## config.mk

```make
export PLATFORM = asap7
export DESIGN_NAME = is_uart_tx_fsm
export DESIGN_NICKNAME = d
export VERILOG_FILES = /design/src/rtl/is_uart_tx_fsm_pkg.sv /design/src/rtl/is_uart_tx_fsm.sv
export SDC_FILE = /design/constraint.sdc
export NUM_CORES = 1
export LEC_CHECK = 0
export BUFFER_PORTS_ARGS = -buffer_cell BUFx2_ASAP7_75t_R
export CAP_MARGIN = 30
export CORE_ASPECT_RATIO = 1.1
export CORE_UTILIZATION = 50
export CORNER = WC
export CTS_BUF_LIST = BUFx8_ASAP7_75t_R
export DETAILED_ROUTE_END_ITERATION = 12
export PLACE_DENSITY = 0.71
export REMOVE_ABC_BUFFERS = 1
export SYNTH_ARGS = -nofsm -noshare
export SYNTH_HDL_FRONTEND = slang
export SYNTH_SLANG_ARGS = --single-unit
export TNS_END_PERCENT = 1
```

## constraint.sdc

```tcl
# times in ps, capacitances in fF
create_clock -name clk_i -period 890 [get_ports clk_i]
set_input_delay 44.5 -clock clk_i [delete_from_list [all_inputs] [get_ports clk_i]]
set_output_delay 44.5 -clock clk_i [all_outputs]
set_load 2 [all_outputs]
```

## src/rtl/is_uart_tx_fsm_pkg.sv

```systemverilog
`default_nettype none
// +--------------------------------------------------------------------+
// | is_pkg_uart_controller : shared UART controller types and helpers  |
// | Rev 1.0                                                            |
// +--------------------------------------------------------------------+
package is_pkg_uart_controller;

  localparam int UART_DATA_W   = 8;
  localparam int UART_MAX_STOP = 2;

  typedef enum logic [2:0] {
    PAR_NONE  = 3'd0,
    PAR_EVEN  = 3'd1,
    PAR_ODD   = 3'd2,
    PAR_MARK  = 3'd3,
    PAR_SPACE = 3'd4
  } parity_mode_t;

  typedef enum logic [2:0] {
    IDLE   = 3'd0,
    START  = 3'd1,
    DATA   = 3'd2,
    PARITY = 3'd3,
    STOP   = 3'd4
  } tx_state_t;

  // Parity over the low nbits of data; bits above nbits are ignored.
  function automatic logic parity_bit(parity_mode_t mode,
                                      logic [UART_DATA_W-1:0] data,
                                      int nbits);
    logic x;
    x = 1'b0;
    for (int i = 0; i < UART_DATA_W; i++) begin
      if (i < nbits) x = x ^ data[i];
    end
    case (mode)
      PAR_EVEN: return x;
      PAR_ODD:  return ~x;
      PAR_MARK: return 1'b1;
      default:  return 1'b0;
    endcase
  endfunction

endpackage
`default_nettype wire

```

## src/rtl/is_uart_tx_fsm.sv

```systemverilog
`default_nettype none
// +--------------------------------------------------------------------+
// | is_uart_tx_fsm : UART transmitter, one-entry hold reg + serialiser |
// | Rev 1.0                                                            |
// +--------------------------------------------------------------------+
module is_uart_tx_fsm
  import is_pkg_uart_controller::*;
#(
  parameter int           DATA_BITS   = 8,
  parameter int           STOP_BITS   = 2,
  parameter parity_mode_t PARITY_MODE = PAR_SPACE
) (
  input  logic       clk_i,
  input  logic       rstn_i,
  input  logic       tx_ce_i,
  input  logic [7:0] tx_data_i,
  input  logic       tx_valid_i,
  output logic       tx_ready_o,
  output logic       txd_o,
  output logic       tx_busy_o,
  output logic       tx_done_o,
  output logic       txct_r_o
);

  tx_state_t  r_state, w_state_nxt;
  logic [7:0] r_hold;
  logic       r_hold_valid, w_hold_valid_nxt;
  logic [7:0] r_shift, w_shift_nxt;
  logic [2:0] r_cnt, w_cnt_nxt;
  logic       r_txd, w_txd_nxt;
  logic       r_par, w_par_nxt;
  logic       r_done, w_done_nxt;
  logic       w_load;
  logic       w_accept;
  logic       w_last_data;
  logic       w_last_stop;
  logic       w_load_par;

  assign w_accept    = tx_valid_i & ~r_hold_valid;
  assign w_last_data = (r_cnt == 3'(DATA_BITS - 1));
  assign w_last_stop = (r_cnt == 3'(STOP_BITS - 1));
  assign w_load_par  = parity_bit(PARITY_MODE, r_hold, DATA_BITS);

  always_ff @(posedge clk_i or negedge rstn_i) begin
    if (!rstn_i) begin
      r_state      <= IDLE;
      r_hold       <= '0;
      r_hold_valid <= 1'b0;
      r_shift      <= '0;
      r_cnt        <= '0;
      r_txd        <= 1'b1;
      r_par        <= 1'b0;
      r_done       <= 1'b0;
    end else begin
      r_state      <= w_state_nxt;
      r_hold_valid <= w_hold_valid_nxt;
      r_shift      <= w_shift_nxt;
      r_cnt        <= w_cnt_nxt;
      r_txd        <= w_txd_nxt;
      r_par        <= w_par_nxt;
      r_done       <= w_done_nxt;
      if (w_accept) r_hold <= tx_data_i;
    end
  end

  always_comb begin
    w_state_nxt = r_state;
    case (r_state)
      IDLE:   if (tx_ce_i && r_hold_valid) w_state_nxt = START;
      START:  if (tx_ce_i) w_state_nxt = DATA;
      DATA:   if (tx_ce_i && w_last_data)
                w_state_nxt = (PARITY_MODE == PAR_NONE) ? STOP : PARITY;
      PARITY: if (tx_ce_i) w_state_nxt = STOP;
      STOP:   if (tx_ce_i && w_last_stop)
                w_state_nxt = r_hold_valid ? START : IDLE;
      default: w_state_nxt = IDLE;
    endcase
  end

  always_comb begin
    w_txd_nxt   = r_txd;
    w_shift_nxt = r_shift;
    w_cnt_nxt   = r_cnt;
    w_par_nxt   = r_par;
    w_done_nxt  = 1'b0;
    w_load      = 1'b0;
    case (r_state)
      IDLE: begin
        w_txd_nxt = 1'b1;
        if (tx_ce_i && r_hold_valid) w_load = 1'b1;
      end
      START: if (tx_ce_i) begin
        w_txd_nxt   = r_shift[0];
        w_shift_nxt = {1'b0, r_shift[7:1]};
        w_cnt_nxt   = '0;
      end
      DATA: if (tx_ce_i) begin
        if (w_last_data) begin
          w_txd_nxt = (PARITY_MODE == PAR_NONE) ? 1'b1 : r_par;
          w_cnt_nxt = '0;
        end else begin
          w_txd_nxt   = r_shift[0];
          w_shift_nxt = {1'b0, r_shift[7:1]};
          w_cnt_nxt   = r_cnt + 3'd1;
        end
      end
      PARITY: if (tx_ce_i) begin
        w_txd_nxt = 1'b1;
        w_cnt_nxt = '0;
      end
      STOP: if (tx_ce_i) begin
        if (w_last_stop) begin
          w_done_nxt = 1'b1;
          w_txd_nxt  = 1'b1;
          // A byte already waiting starts on this same tick: no idle gap.
          if (r_hold_valid) w_load = 1'b1;
        end else begin
          w_cnt_nxt = r_cnt + 3'd1;
        end
      end
      default: begin
        w_txd_nxt = 1'b1;
        w_cnt_nxt = '0;
      end
    endcase
    if (w_load) begin
      w_txd_nxt   = 1'b0;
      w_shift_nxt = r_hold;
      w_par_nxt   = w_load_par;
    end
    w_hold_valid_nxt = w_accept ? 1'b1 : (w_load ? 1'b0 : r_hold_valid);
  end

  assign tx_ready_o = ~r_hold_valid;
  assign txd_o      = r_txd;
  assign tx_busy_o  = (r_state != IDLE);
  assign txct_r_o   = (r_state == IDLE);
  assign tx_done_o  = r_done;

endmodule
`default_nettype wire

```

## Word level (Yosys, flattened, before mapping)

Index checks and enable logic that the tools add are counted.

| storage, ports and cells | value |
|---|---|
| bits in registers | 25 |
| input port bits | 12 |
| output and inout port bits | 5 |
| word-level logic and storage cells | 80 |

| cells by class | value |
|---|---|
| add/sub/neg operators | 1 |
| eq/ne operators | 21 |
| muxes and demuxes | 36 |
| bitwise operators | 3 |
| reductions and logical operators | 12 |

Operators with widths:

| kind | count |
|---|---|
| two-way mux 8 bit | 4 |
| two-way mux 3 bit | 10 |
| inequality test 3 bit (second input constant) | 6 |
| two-way mux 1 bit | 17 |
| case mux 8 bit (2 select lines) | 1 |
| case mux 3 bit (5 select lines) | 1 |
| AND reduction 5 bit | 3 |
| inequality test 2 bit (second input constant) | 7 |
| case mux 3 bit (4 select lines) | 1 |
| equality test 3 x 1 -> 1 bit (second input constant) | 2 |
| equality test 3 x 2 -> 1 bit (second input constant) | 2 |
| equality test 3 bit (second input constant) | 2 |
| nonzero test 3 bit | 2 |
| inequality test 2 x 1 -> 1 bit (second input constant) | 2 |
| case mux 1 bit (4 select lines) | 1 |
| AND reduction 4 bit | 1 |
| adder 3 x 1 -> 3 bit (second input constant) | 1 |
| logical AND 1 bit | 3 |
| logical NOT 3 bit | 1 |
| inverter 1 bit | 2 |
| case mux 1 bit (2 select lines) | 1 |
| nonzero test 2 bit | 1 |
| OR reduction 2 bit | 1 |
| AND 1 bit | 1 |

## Depth between registers and ports, before layout

Gate-level depths: netlist of the first run.

| depth | value |
|---|---|
| word-level depth | 6 |
| depth in mapped cells | 9 |
| depth with buffers taken out | 5 |

## Worst setup path after synthesis of the first run

Ideal clock, no wire load.

| timing | value |
|---|---|
| path kind | register -> register |
| from | register r_cnt[2] |
| to | register r_shift[5] |
| setup time | 33.9 ps |
| arrival time | 367.6 ps |
| required time | 856.1 ps |
| setup slack | 488.5 ps |
| stages on the path, launching flop included | 8 |
| path buffers | 2 |
| clock period less this slack | 401.5 ps |
| path through | DFFASRHQNx1 -> OR4x1 -> AND2x2 -> AO32x1 -> BUFx6f -> BUFx12f -> NOR2x1 -> AO21x2 |

| on the way | value |
|---|---|
| cells in the longest elaborated chain, start to end | 6 |
| elaborated cells on any way between the ends | 11 |
| classes of those cells | eq/ne: 5; mux: 4; reduce/logical: 2 |

Ends and longest elaborated chain:

| what | RTL line | RTL |
|---|---|---|
| start, declared | is_uart_tx_fsm.sv:29 | `logic [2:0] r_cnt, w_cnt_nxt;` |
| start signal, assigned | is_uart_tx_fsm.sv:58 | `r_cnt <= w_cnt_nxt;` |
| equality test 3 x 1 -> 1 bit | is_uart_tx_fsm.sv:41 | `assign w_last_stop = (r_cnt == 3'(STOP_BITS - 1));` |
| two-way mux 1 bit | is_uart_tx_fsm.sv:112 | `if (w_last_stop) begin` |
| two-way mux 1 bit | is_uart_tx_fsm.sv:111 | `STOP: if (tx_ce_i) begin` |
| case mux 1 bit (2 select lines) | is_uart_tx_fsm.sv:87 | `case (r_state)` |
| inequality test 3 bit (no line) / nonzero test 3 bit (equally long branches) | - |  |
| AND reduction 4 bit (no line) | - |  |
| end signal, assigned | is_uart_tx_fsm.sv:57 | `r_shift <= w_shift_nxt;` |
| end, declared | is_uart_tx_fsm.sv:28 | `logic [7:0] r_shift, w_shift_nxt;` |

Parallel ways exist; a longest one is shown, timed or not.
A chain may end at the register's enable or synchronous reset.

## Worst setup path in the final report of the first run

| timing | value |
|---|---|
| from | register r_state[0] |
| to | register r_shift[6] |

| on the way | value |
|---|---|
| cells in the longest elaborated chain, start to end | 4 |
| elaborated cells on any way between the ends | 12 |
| classes of those cells | eq/ne: 6; mux: 3; reduce/logical: 3 |

Ends and longest elaborated chain:

| what | RTL line | RTL |
|---|---|---|
| start, declared | is_uart_tx_fsm.sv:25 | `tx_state_t r_state, w_state_nxt;` |
| start signal, assigned | is_uart_tx_fsm.sv:55 | `r_state <= w_state_nxt;` |
| equality test 3 bit / logical NOT 3 bit (equally long branches) | is_uart_tx_fsm.sv:87 |  |
| case mux 1 bit (2 select lines) | is_uart_tx_fsm.sv:87 |  |
| inequality test 3 bit (no line) / nonzero test 3 bit (equally long branches) | - |  |
| AND reduction 4 bit (no line) | - |  |

Parallel ways exist; a longest one is shown, timed or not.

==> metrics.csv, run 1 <==
stage;metric;value;unit
yosys;cell count after synthesis;138;
clocking;Longest Clk Path Bufs;2;
global_route;largest net degree at the start of global routing;26;
yosys;Yosys top cell by area;DFFASRHQNx1;
run_status;status;complete, no violations;
timing;skew final;2.85;ps
flow_run;Max Cap Viol;0;
placement;HPWL after detailed placement;250;um
yosys;Synth Area per Inst;0.151;um2
clocking;clock latency on the worst-skew pair;65;ps
worst_setup_path;Max FO, Critical Path;15;
timing;Fmax;1970;MHz
timing;Final Hold Fails;0;
pwr;Pleak;206;nW
timing;period utilisation layout;56.9;%
clocking;CTS sink count;25;
clocking;Root Buffer;BUFx8;
detailed_routing;Post-DRT Antenna Nets;0;
placement;global placement routability congestion;0.492;
worst_setup_path;critical path data arrival time;566;ps
worst_setup_path;reg2reg start;r_state[0];
floorplan;FP Rows;24;
yosys;cell with the most instances after synthesis;DFFASRHQNx1;
timing;Final Setup Violations;0;
yosys;YS warnings;1;
detailed_routing;post-DR vias/cell;6.17;
worst_setup_path;CP cell instances;AND2x4, AND3x1, AO32x1, NOR2x1, AO21x2;
yosys;Seq/Total Area, Yosys;45.5;%
timing;RSZ-0062 raised after global routing;false;
worst_setup_path;crit path max-delay cell type;AO32x1;
finish;area of all placed cells without fillers;23.9;um2
timing;setup ws final;384;ps
worst_setup_path;Critical Path Sink Type;register;
finish;diode count;0;
placement;worst slack at placement;387;ps
yosys;post-synth top area share;45.5;%
placement;PortBufs;16;
worst_setup_path;WS Path Type;reg -> reg;
worst_setup_path;CP peak stage delay;143;ps
detailed_routing;first drt pass iteration count;4;
finish;layout filler cell count;222;
floorplan;die area;71.5;um2
clocking;CTS tree;done;
pwr;Pwr per Cell Area;6010;nW/um2
finish;count of nets after finishing;186;
detailed_routing;DR iter-0 viols;10;
worst_setup_path;worst endpoint required time;949;ps
detailed_routing;final wirelength;341;um
finish;P&R area growth vs syn;14.8;%
timing;worst slew pin tran;221;ps
floorplan;I/O pin cnt;17;
detailed_routing;drt wl/cell;1.54;um
floorplan;initial core utilization;52.7;%
floorplan;die height;8.77;um
yosys;largest cells by area after synthesis;DFFASRHQNx1 (45%), NAND2x1 (7.1%), AO21x1 (5.0%), AOI21x1 (5.0%), OA21x2 (4.9%);
timing;max_slew headroom;31.1;%
detailed_routing;DRC;0;
clocking;Num CTS Buffers;3;
global_route;GRT Overall Usage;6.15;%
global_route;Remaining Overflow, GRT;0;
global_route;vias in the first global route;1225;
yosys;synth unique cells;29;
finish;ratio of cells with drive above 1 in the final layout;27.2;%
clocking;CTS Hold Bufs;0;
yosys;async set-reset flop share out of synthesis;100;%
placement;Inst Count DP;217;
pwr;Peak VDD IR;0.00119;V
yosys;mapped cell area;20.8;um2
timing;fin crit period;506;ps
worst_setup_path;CP top delay family;compound AO/OA/AOI/OAI gates;
detailed_routing;Vias;1364;
yosys;predominant post-synthesis flop cell;DFFASRHQNx1;
min_path;worst min path class;in -> async;
placement;placed cell area;23.3;um2
finish;final non-filler cell total;221;
clocking;PostCTS Resize Cnt;0;
clocking;Clock transition at path regs;27;ps
clocking;htree depth;1;
clocking;setup bufs post-CTS;0;
worst_setup_path;crit path buf inv count;0;
worst_setup_path;crit path from;r_state[0];
timing;final max-slew violation count;0;
yosys;Synth top cells by count;DFFASRHQNx1 (25), NAND2x1 (17), AO21x1 (12);
yosys;FF+latch count, synth;25;
worst_setup_path;Setup crit start kind;register;
timing;post-route setup TNS;0;ps
floorplan;Core Region;39.5;um2
finish;Final Util;60.5;%
floorplan;die extent in x;8.15;um
global_route;first-pass GRT wire length;558;um
per-stage QoR:
stage | hold WS [ps] | power (mW)
after floorplan | 1.66 | 0.115
after global routing | 8.66 | 0.149
after detailed placement | 82.3 | 0.126
after CTS | 7.34 | 0.144
after global placement | 82.8 | 0.124
final | 6.02 | 0.144
worst paths after layout:
| check | end | slack (ps) | cells past startpoint |
|---|---|---|---|
| max in group asynchronous | txd_o | 806 | 1 |
| min reg2reg | r_shift[7] | 86 | 1 |
| max reg2reg | r_shift[6] | 384 | 5 |
| min in group clk_i | r_hold[5] | 10 | 2 |
| min | r_hold[0] | 6 | 1 |
| max | r_shift[6] | 384 | 5 |
state kept, by name, summed over array words and instances (netlist names):
signal / flops
r_state: 3
r_hold: 8
tx_done_o: 1
r_cnt: 3
r_hold_valid: 1
txd_o: 1
r_shift: 8
per-layer routing:
| layer | share of wire [%] | vias up | GRT usage [%] | routed length [um] |
|---|---|---|---|---|
| M3 | 51 | 84 | 12.3 | 175 |
| M1 | - | 514 | - | - |
| M4 | 8.8 | 14 | 1.74 | 30 |
| M2 | 36 | 752 | 13.8 | 123 |
| M5 | 3.2 | 0 | 2.23 | 11 |
| M6 | 0 | 0 | 0 | 0 |
| M7 | 0 | - | 0 | 0 |
cell usage in the layout, fill, tap and decap left out, drive strengths merged, types with 3 or more instances in the layout:
master,instances
AOI21,9
AO21,14
BUF,19
AOI211,3
DFFASRHQN,25
OA21,10
NAND2,17
NOR2,7
AND2,4
OAI22,3
INV,11
TIEHI,25
OA211,4
AND3,9
logic make-up after synthesis:
| group | synth area share [%] |
|---|---|
| compound gates | 26.2 |
| xor+xnor | 2.31 |
| buf+inv | 7.63 |
| flops | 45.5 |
| other cells | 0.210 |
| simple gates | 18.1 |
cell type report:
class	count	area [um2]	area share (%)
Multi-Input combinational cell	93	9.72	40.7
Sequential cell	25	9.48	39.6
Tap cell	48	1.40	5.85
Timing Repair Buffer	16	1.17	4.88
Tie cell	25	1.09	4.57
Clock buffer	3	0.525	2.20
Inverter	10	0.437	1.83
Clock inverter	1	0.0875	0.366
where the power goes:
group | switching [mW] | internal, mW
Combinational | 0.0346 | 0.0364
Sequential | 0.0125 | 0.0419
Clock | 0.00850 | 0.00946
worst register-to-register path, stage by stage, from the launching register on:
cell and delay, ps:
DFFASRHQNx1 129, AND2x4 53, AND3x1 84, AO32x1 144, NOR2x1 44, AO21x2 46
(Power assumes the default switching activity.)
==> inputs of run 2 (changes only) <==
--- a/config.mk
+++ b/config.mk
@@ -12,7 +12,7 @@
 export CORNER = WC
 export CTS_BUF_LIST = BUFx8_ASAP7_75t_R
 export DETAILED_ROUTE_END_ITERATION = 12
-export PLACE_DENSITY = 0.71
+export PLACE_DENSITY = 0.74
 export REMOVE_ABC_BUFFERS = 1
 export SYNTH_ARGS = -nofsm -noshare
 export SYNTH_HDL_FRONTEND = slang
==> constraint.sdc (replaced) <==
# times in ps, capacitances in fF
create_clock -name clk_i -period 450 [get_ports clk_i]
set_input_delay 22.5 -clock clk_i [delete_from_list [all_inputs] [get_ports clk_i]]
set_output_delay 22.5 -clock clk_i [all_outputs]
set_load 2 [all_outputs]
==> run 2 against run 1 <==
Compared with the run above:
- worst setup slack got worse by 330 ps
- critical path depth stayed put
- hold slack worse by 0.16 ps
==> metrics.csv, run 2 (synthesis gave the netlist of run 1 again) <==
stage;metric;value;unit
floorplan;FP Rows;24;
finish;area of all placed cells without fillers;25.2;um2
worst_setup_path;crit path from;r_state[2];
clocking;clock latency on the worst-skew pair;65;ps
detailed_routing;drt wl/cell;1.46;um
placement;placed cell area;23.9;um2
timing;skew final;3.13;ps
worst_setup_path;Setup crit start kind;register;
clocking;Clock transition at path regs;25;ps
worst_setup_path;crit path max-delay cell type;DFFASRHQNx1;
global_route;first-pass GRT wire length;597;um
timing;worst slew pin tran;208;ps
timing;Final Hold Fails;0;
clocking;PostCTS Resize Cnt;0;
worst_setup_path;Reg2Reg Depth;5;
timing;Fmax;2510;MHz
worst_setup_path;r2r setup slk;51;ps
floorplan;die extent in x;8.15;um
clocking;CTS sink count;25;
finish;count of nets after finishing;204;
finish;ratio of cells with drive above 1 in the final layout;33.5;%
detailed_routing;Post-DRT Antenna Nets;0;
run_status;status;complete, no violations;
global_route;largest net degree at the start of global routing;26;
clocking;CTS Hold Bufs;10;
finish;commonest non-fill, non-tap cell in the layout;BUFx2;
worst_setup_path;reg2reg start;r_state[2];
finish;most frequent cells in the layout;BUFx2 (33), DFFASRHQNx1 (25), TIEHIx1 (25);
global_route;vias in the first global route;1388;
worst_setup_path;critical path data arrival time;457;ps
worst_setup_path;Critical Path Sink Type;register;
min_path;worst min path class;in -> reg;
placement;PortBufs;16;
clocking;Root Buffer;BUFx8;
clocking;setup bufs post-CTS;0;
worst_setup_path;Critical Path End;r_shift[5];
finish;area occupied by multi-input gates;9.72;um2
placement;global placement routability congestion;0.485;
global_route;GRT Overall Usage;6.40;%
worst_setup_path;CP cell instances;AO31x2, AO32x1, BUFx3, NOR2x1, AO21x2;
floorplan;initial core utilization;52.7;%
timing;Final Setup Violations;0;
detailed_routing;DR iter-0 viols;18;
floorplan;die height;8.77;um
finish;P&R area growth vs syn;20.9;%
pwr;Pleak;226;nW
finish;diode count;0;
floorplan;die area;71.5;um2
finish;Top Registers;r_hold: 8 flops, r_shift: 8 flops;
timing;final max-slew violation count;0;
placement;HPWL after detailed placement;262;um
timing;RSZ-0062 raised after global routing;false;
timing;max_slew headroom;34.9;%
detailed_routing;post-DR vias/cell;5.87;
global_route;Remaining Overflow, GRT;0;
detailed_routing;Vias;1404;
floorplan;Core Region;39.5;um2
timing;Worst Hold Slack;5.87;ps
worst_setup_path;WS Path Type;reg -> reg;
detailed_routing;final wirelength;350;um
worst_setup_path;Max FO, Critical Path;15;
finish;layout filler cell count;226;
pwr;Pwr per Cell Area;11500;nW/um2
flow_run;Max Cap Viol;0;
clocking;CTS tree;done;
timing;period utilisation layout;88.6;%
detailed_routing;DRC;0;
clocking;Num CTS Buffers;3;
detailed_routing;first drt pass iteration count;4;
clocking;Longest Clk Path Bufs;2;
clocking;htree depth;1;
worst_setup_path;Critical R2R Capture;r_shift[5];
worst_setup_path;worst endpoint required time;508;ps
worst_setup_path;CP peak stage delay;134;ps
pwr;Power Total;0.291;mW
finish;FF/Latch Area;9.48;um2
timing;fin crit period;399;ps
pwr;Peak VDD IR;0.00223;V
floorplan;I/O pin cnt;17;
run 2: changes by cell type in the layout (fill, tap and decap cells not counted), sizes merged:
cell | previous run | this run
BUF | 19 | 37
run 2: how the worst min path moves through the flow:
stage,startpoint,end,cells after the start
after floorplan,rstn_i,txd_o,0
after global placement,rstn_i,r_state[1],1
after detailed placement,rstn_i,r_state[1],1
after CTS,tx_ce_i,tx_done_o,2
after global routing,tx_ce_i,tx_done_o,2
final,tx_ce_i,tx_done_o,2
run 2: area by class of cell:
type / instances / area share, %
Inverter: 10 / 1.74
Tap cell: 48 / 5.56
Clock buffer: 3 / 2.08
Tie cell: 25 / 4.34
Clock inverter: 1 / 0.174
Sequential cell: 25 / 37.6
Multi-Input combinational cell: 93 / 38.6
Timing Repair Buffer: 34 / 9.90
run 2: where the power goes:
| group | leakage, nW | internal [mW] | switching, mW | total (mW) |
|---|---|---|---|---|
| sequential | 59.1 | 0.0829 | 0.0192 | 0.102 |
| combinational | 156 | 0.0783 | 0.0766 | 0.155 |
| clock | 10.3 | 0.0181 | 0.0154 | 0.0335 |
run 2: critical path: cells and delay by family, from the launching register on:
family | cells | cell delay (ps)
buffers and inverters | 1 | 52
and+or+nand+nor | 1 | 25
AOI/OAI and AO/OA | 3 | 179
DFF | 1 | 134
run 2: metrics by stage:
step | TNS, ps | worst slack, ps | instances | util, %
3_3_place_gp | 0 | 59.8 | 225 | 60.4
5_1_grt | 0 | 39.9 | 239 | 63.7
4_1_cts | 0 | 53.9 | 239 | 63.7
6_report | 0 | 51.5 | 239 | 63.7
3_5_place_dp | 0 | 55.2 | 225 | 60.4
2_1_floorplan | -38.8 | -9.43 | 153 | -
run 2: layer usage:
layer  wire length, um  global-route usage, %  vias up
M7                   0                      0        -
M2                 126                   13.1      778
M6                   0                      0        0
M3                 191                   13.7       68
M5                   8                   1.99        0
M4                  24                   2.20        8
M1                   -                      -      550
==> inputs of run 3 (changes only) <==
==> constraint.sdc (replaced) <==
# times in ps, capacitances in fF
create_clock -name clk_i -period 450 [get_ports clk_i]
set_input_delay 90 -clock clk_i [delete_from_list [all_inputs] [get_ports clk_i]]
set_output_delay 90 -clock clk_i [all_outputs]
set_load 2 [all_outputs]
==> run 3 against run 2 <==
Compared with the run above:
- first-iteration DRC count grew 17%
- clock-buffer cell count did not move
- final area decreased by 2.9%
- combinational power about the same
- clock power about the same
- maximum frequency up 0.13%
- global-route usage down 0.13 points
- flip-flop and latch count unchanged
==> metrics.csv, run 3 (synthesis gave the netlist of run 1 again) <==
stage;metric;value;unit
run_status;status;complete, no violations;
global_route;vias in the first global route;1336;
finish;Top Registers;r_hold: 8 flops, r_shift: 8 flops;
finish;FF/Latch Area;9.48;um2
timing;skew final;2.91;ps
floorplan;Core Region;39.5;um2
finish;ratio of cells with drive above 1 in the final layout;29.8;%
floorplan;initial core utilization;52.7;%
finish;P&R area growth vs syn;17.4;%
floorplan;I/O pin cnt;17;
detailed_routing;final wirelength;342;um
floorplan;die extent in x;8.15;um
detailed_routing;Vias;1361;
global_route;first-pass GRT wire length;583;um
worst_setup_path;Critical Path Sink Type;register;
clocking;Clock transition at path regs;25;ps
worst_setup_path;critical path data arrival time;456;ps
global_route;Remaining Overflow, GRT;0;
placement;worst slack at placement;55.2;ps
timing;Final Hold Fails;0;
timing;worst slew pin tran;207;ps
timing;Worst Hold Slack;54.1;ps
placement;global placement routability congestion;0.485;
detailed_routing;post-DR vias/cell;5.94;
timing;Final Setup Violations;0;
timing;period utilisation layout;88.5;%
pwr;Pleak;216;nW
worst_setup_path;crit path max-delay cell type;DFFASRHQNx1;
detailed_routing;DRC;0;
timing;final max-slew violation count;0;
timing;Fmax;2510;MHz
timing;fin crit period;398;ps
global_route;GRT Overall Usage;6.27;%
floorplan;die height;8.77;um
pwr;Pwr per Cell Area;11800;nW/um2
global_route;M4 Use GR;2.26;%
worst_setup_path;CP peak stage delay;134;ps
finish;diode count;0;
floorplan;die area;71.5;um2
clocking;CTS Hold Bufs;0;
timing;post-route setup TNS;0;ps
global_route;largest net degree at the start of global routing;26;
clocking;PostCTS Resize Cnt;0;
clocking;setup bufs post-CTS;0;
placement;PortBufs;16;
clocking;htree depth;1;
worst_setup_path;worst endpoint required time;508;ps
flow_run;Max Cap Viol;0;
clocking;Root Buffer;BUFx8;
detailed_routing;drt wl/cell;1.49;um
detailed_routing;DR iter-0 viols;21;
timing;max_slew headroom;35.2;%
worst_setup_path;CP cell instances;AO31x2, AO32x1, BUFx3, NOR2x1, AO21x2;
pwr;Peak VDD IR;0.00225;V
pwr;Power Total;0.289;mW
finish;count of nets after finishing;194;
finish;most frequent cells in the layout;DFFASRHQNx1 (25), TIEHIx1 (25), BUFx2 (23);
finish;area occupied by multi-input gates;9.72;um2
global_route;Most Crowded Layer GR;M3;
clocking;Longest Clk Path Bufs;2;
floorplan;FP Rows;24;
detailed_routing;first drt pass iteration count;4;
global_route;routing usage on M2;13.0;%
timing;setup ws final;52.0;ps
detailed_routing;Post-DRT Antenna Nets;0;
worst_setup_path;WS Path Type;reg -> reg;
worst_setup_path;Setup crit start kind;register;
timing;RSZ-0062 raised after global routing;false;
clocking;CTS sink count;25;
clocking;Num CTS Buffers;3;
min_path;worst min path class;in -> async;
global_route;GRT M3 Usage;13.2;%
placement;HPWL after detailed placement;262;um
clocking;CTS tree;done;
finish;layout filler cell count;226;
clocking;clock latency on the worst-skew pair;65;ps
worst_setup_path;Max FO, Critical Path;15;
-- run 3: cell types whose count changed in the layout (fill, tap and decap cells not counted) --
cell	delta
BUFx2	-10
-- run 3: worst paths after layout --
kind | from | to | slack [ps] | depth (start not counted)
min in group clk_i | tx_data_i[5] | r_hold[5] | 58 | 2
setup reg to reg | r_state[2] | r_shift[5] | 52 | 5
setup / recovery | r_state[2] | r_shift[5] | 52 | 5
hold reg to reg | r_shift[7] | r_shift[7] | 92 | 1
hold / removal | rstn_i | r_state[0] | 54 | 1
max in group asynchronous | rstn_i | txd_o | 318 | 1
-- run 3: metal layers --
| metal | vias to the layer above | wire length, um |
|---|---|---|
| M1 | 530 | - |
| M2 | 750 | 124 |
| M3 | 73 | 183 |
| M4 | 8 | 26 |
| M5 | 0 | 8 |
| M6 | 0 | 0 |
| M7 | - | 0 |
-- run 3: cell type report --
| class | count | area share [%] |
|---|---|---|
| Inverter | 10 | 1.79 |
| Sequential cell | 25 | 38.7 |
| Clock buffer | 3 | 2.15 |
| Tap cell | 48 | 5.72 |
| Timing Repair Buffer | 24 | 7.21 |
| Clock inverter | 1 | 0.179 |
| Tie cell | 25 | 4.47 |
| Multi-Input combinational cell | 93 | 39.7 |
-- run 3: power breakdown --
group	internal (mW)	total, mW	leakage [nW]	switching (mW)
combinational	0.0774	0.154	147	0.0762
sequential	0.0829	0.102	59.1	0.0192
clock	0.0181	0.0334	10.3	0.0153
-- run 3: worst max-delay path, delay by kind of cell (launching register included) --
family          cells  cell delay, ps
flops               1             134
simple gates        1              25
buf+inv             1              51
compound gates      3             179
-- run 3: through the flow --
stage	instance area (um2)	utilization [%]	std cells
2_1_floorplan	20.7	-	153
3_3_place_gp	23.9	60.4	225
3_5_place_dp	23.9	60.4	225
4_1_cts	24.5	61.9	229
5_1_grt	24.5	61.9	229
6_report	24.5	61.9	229
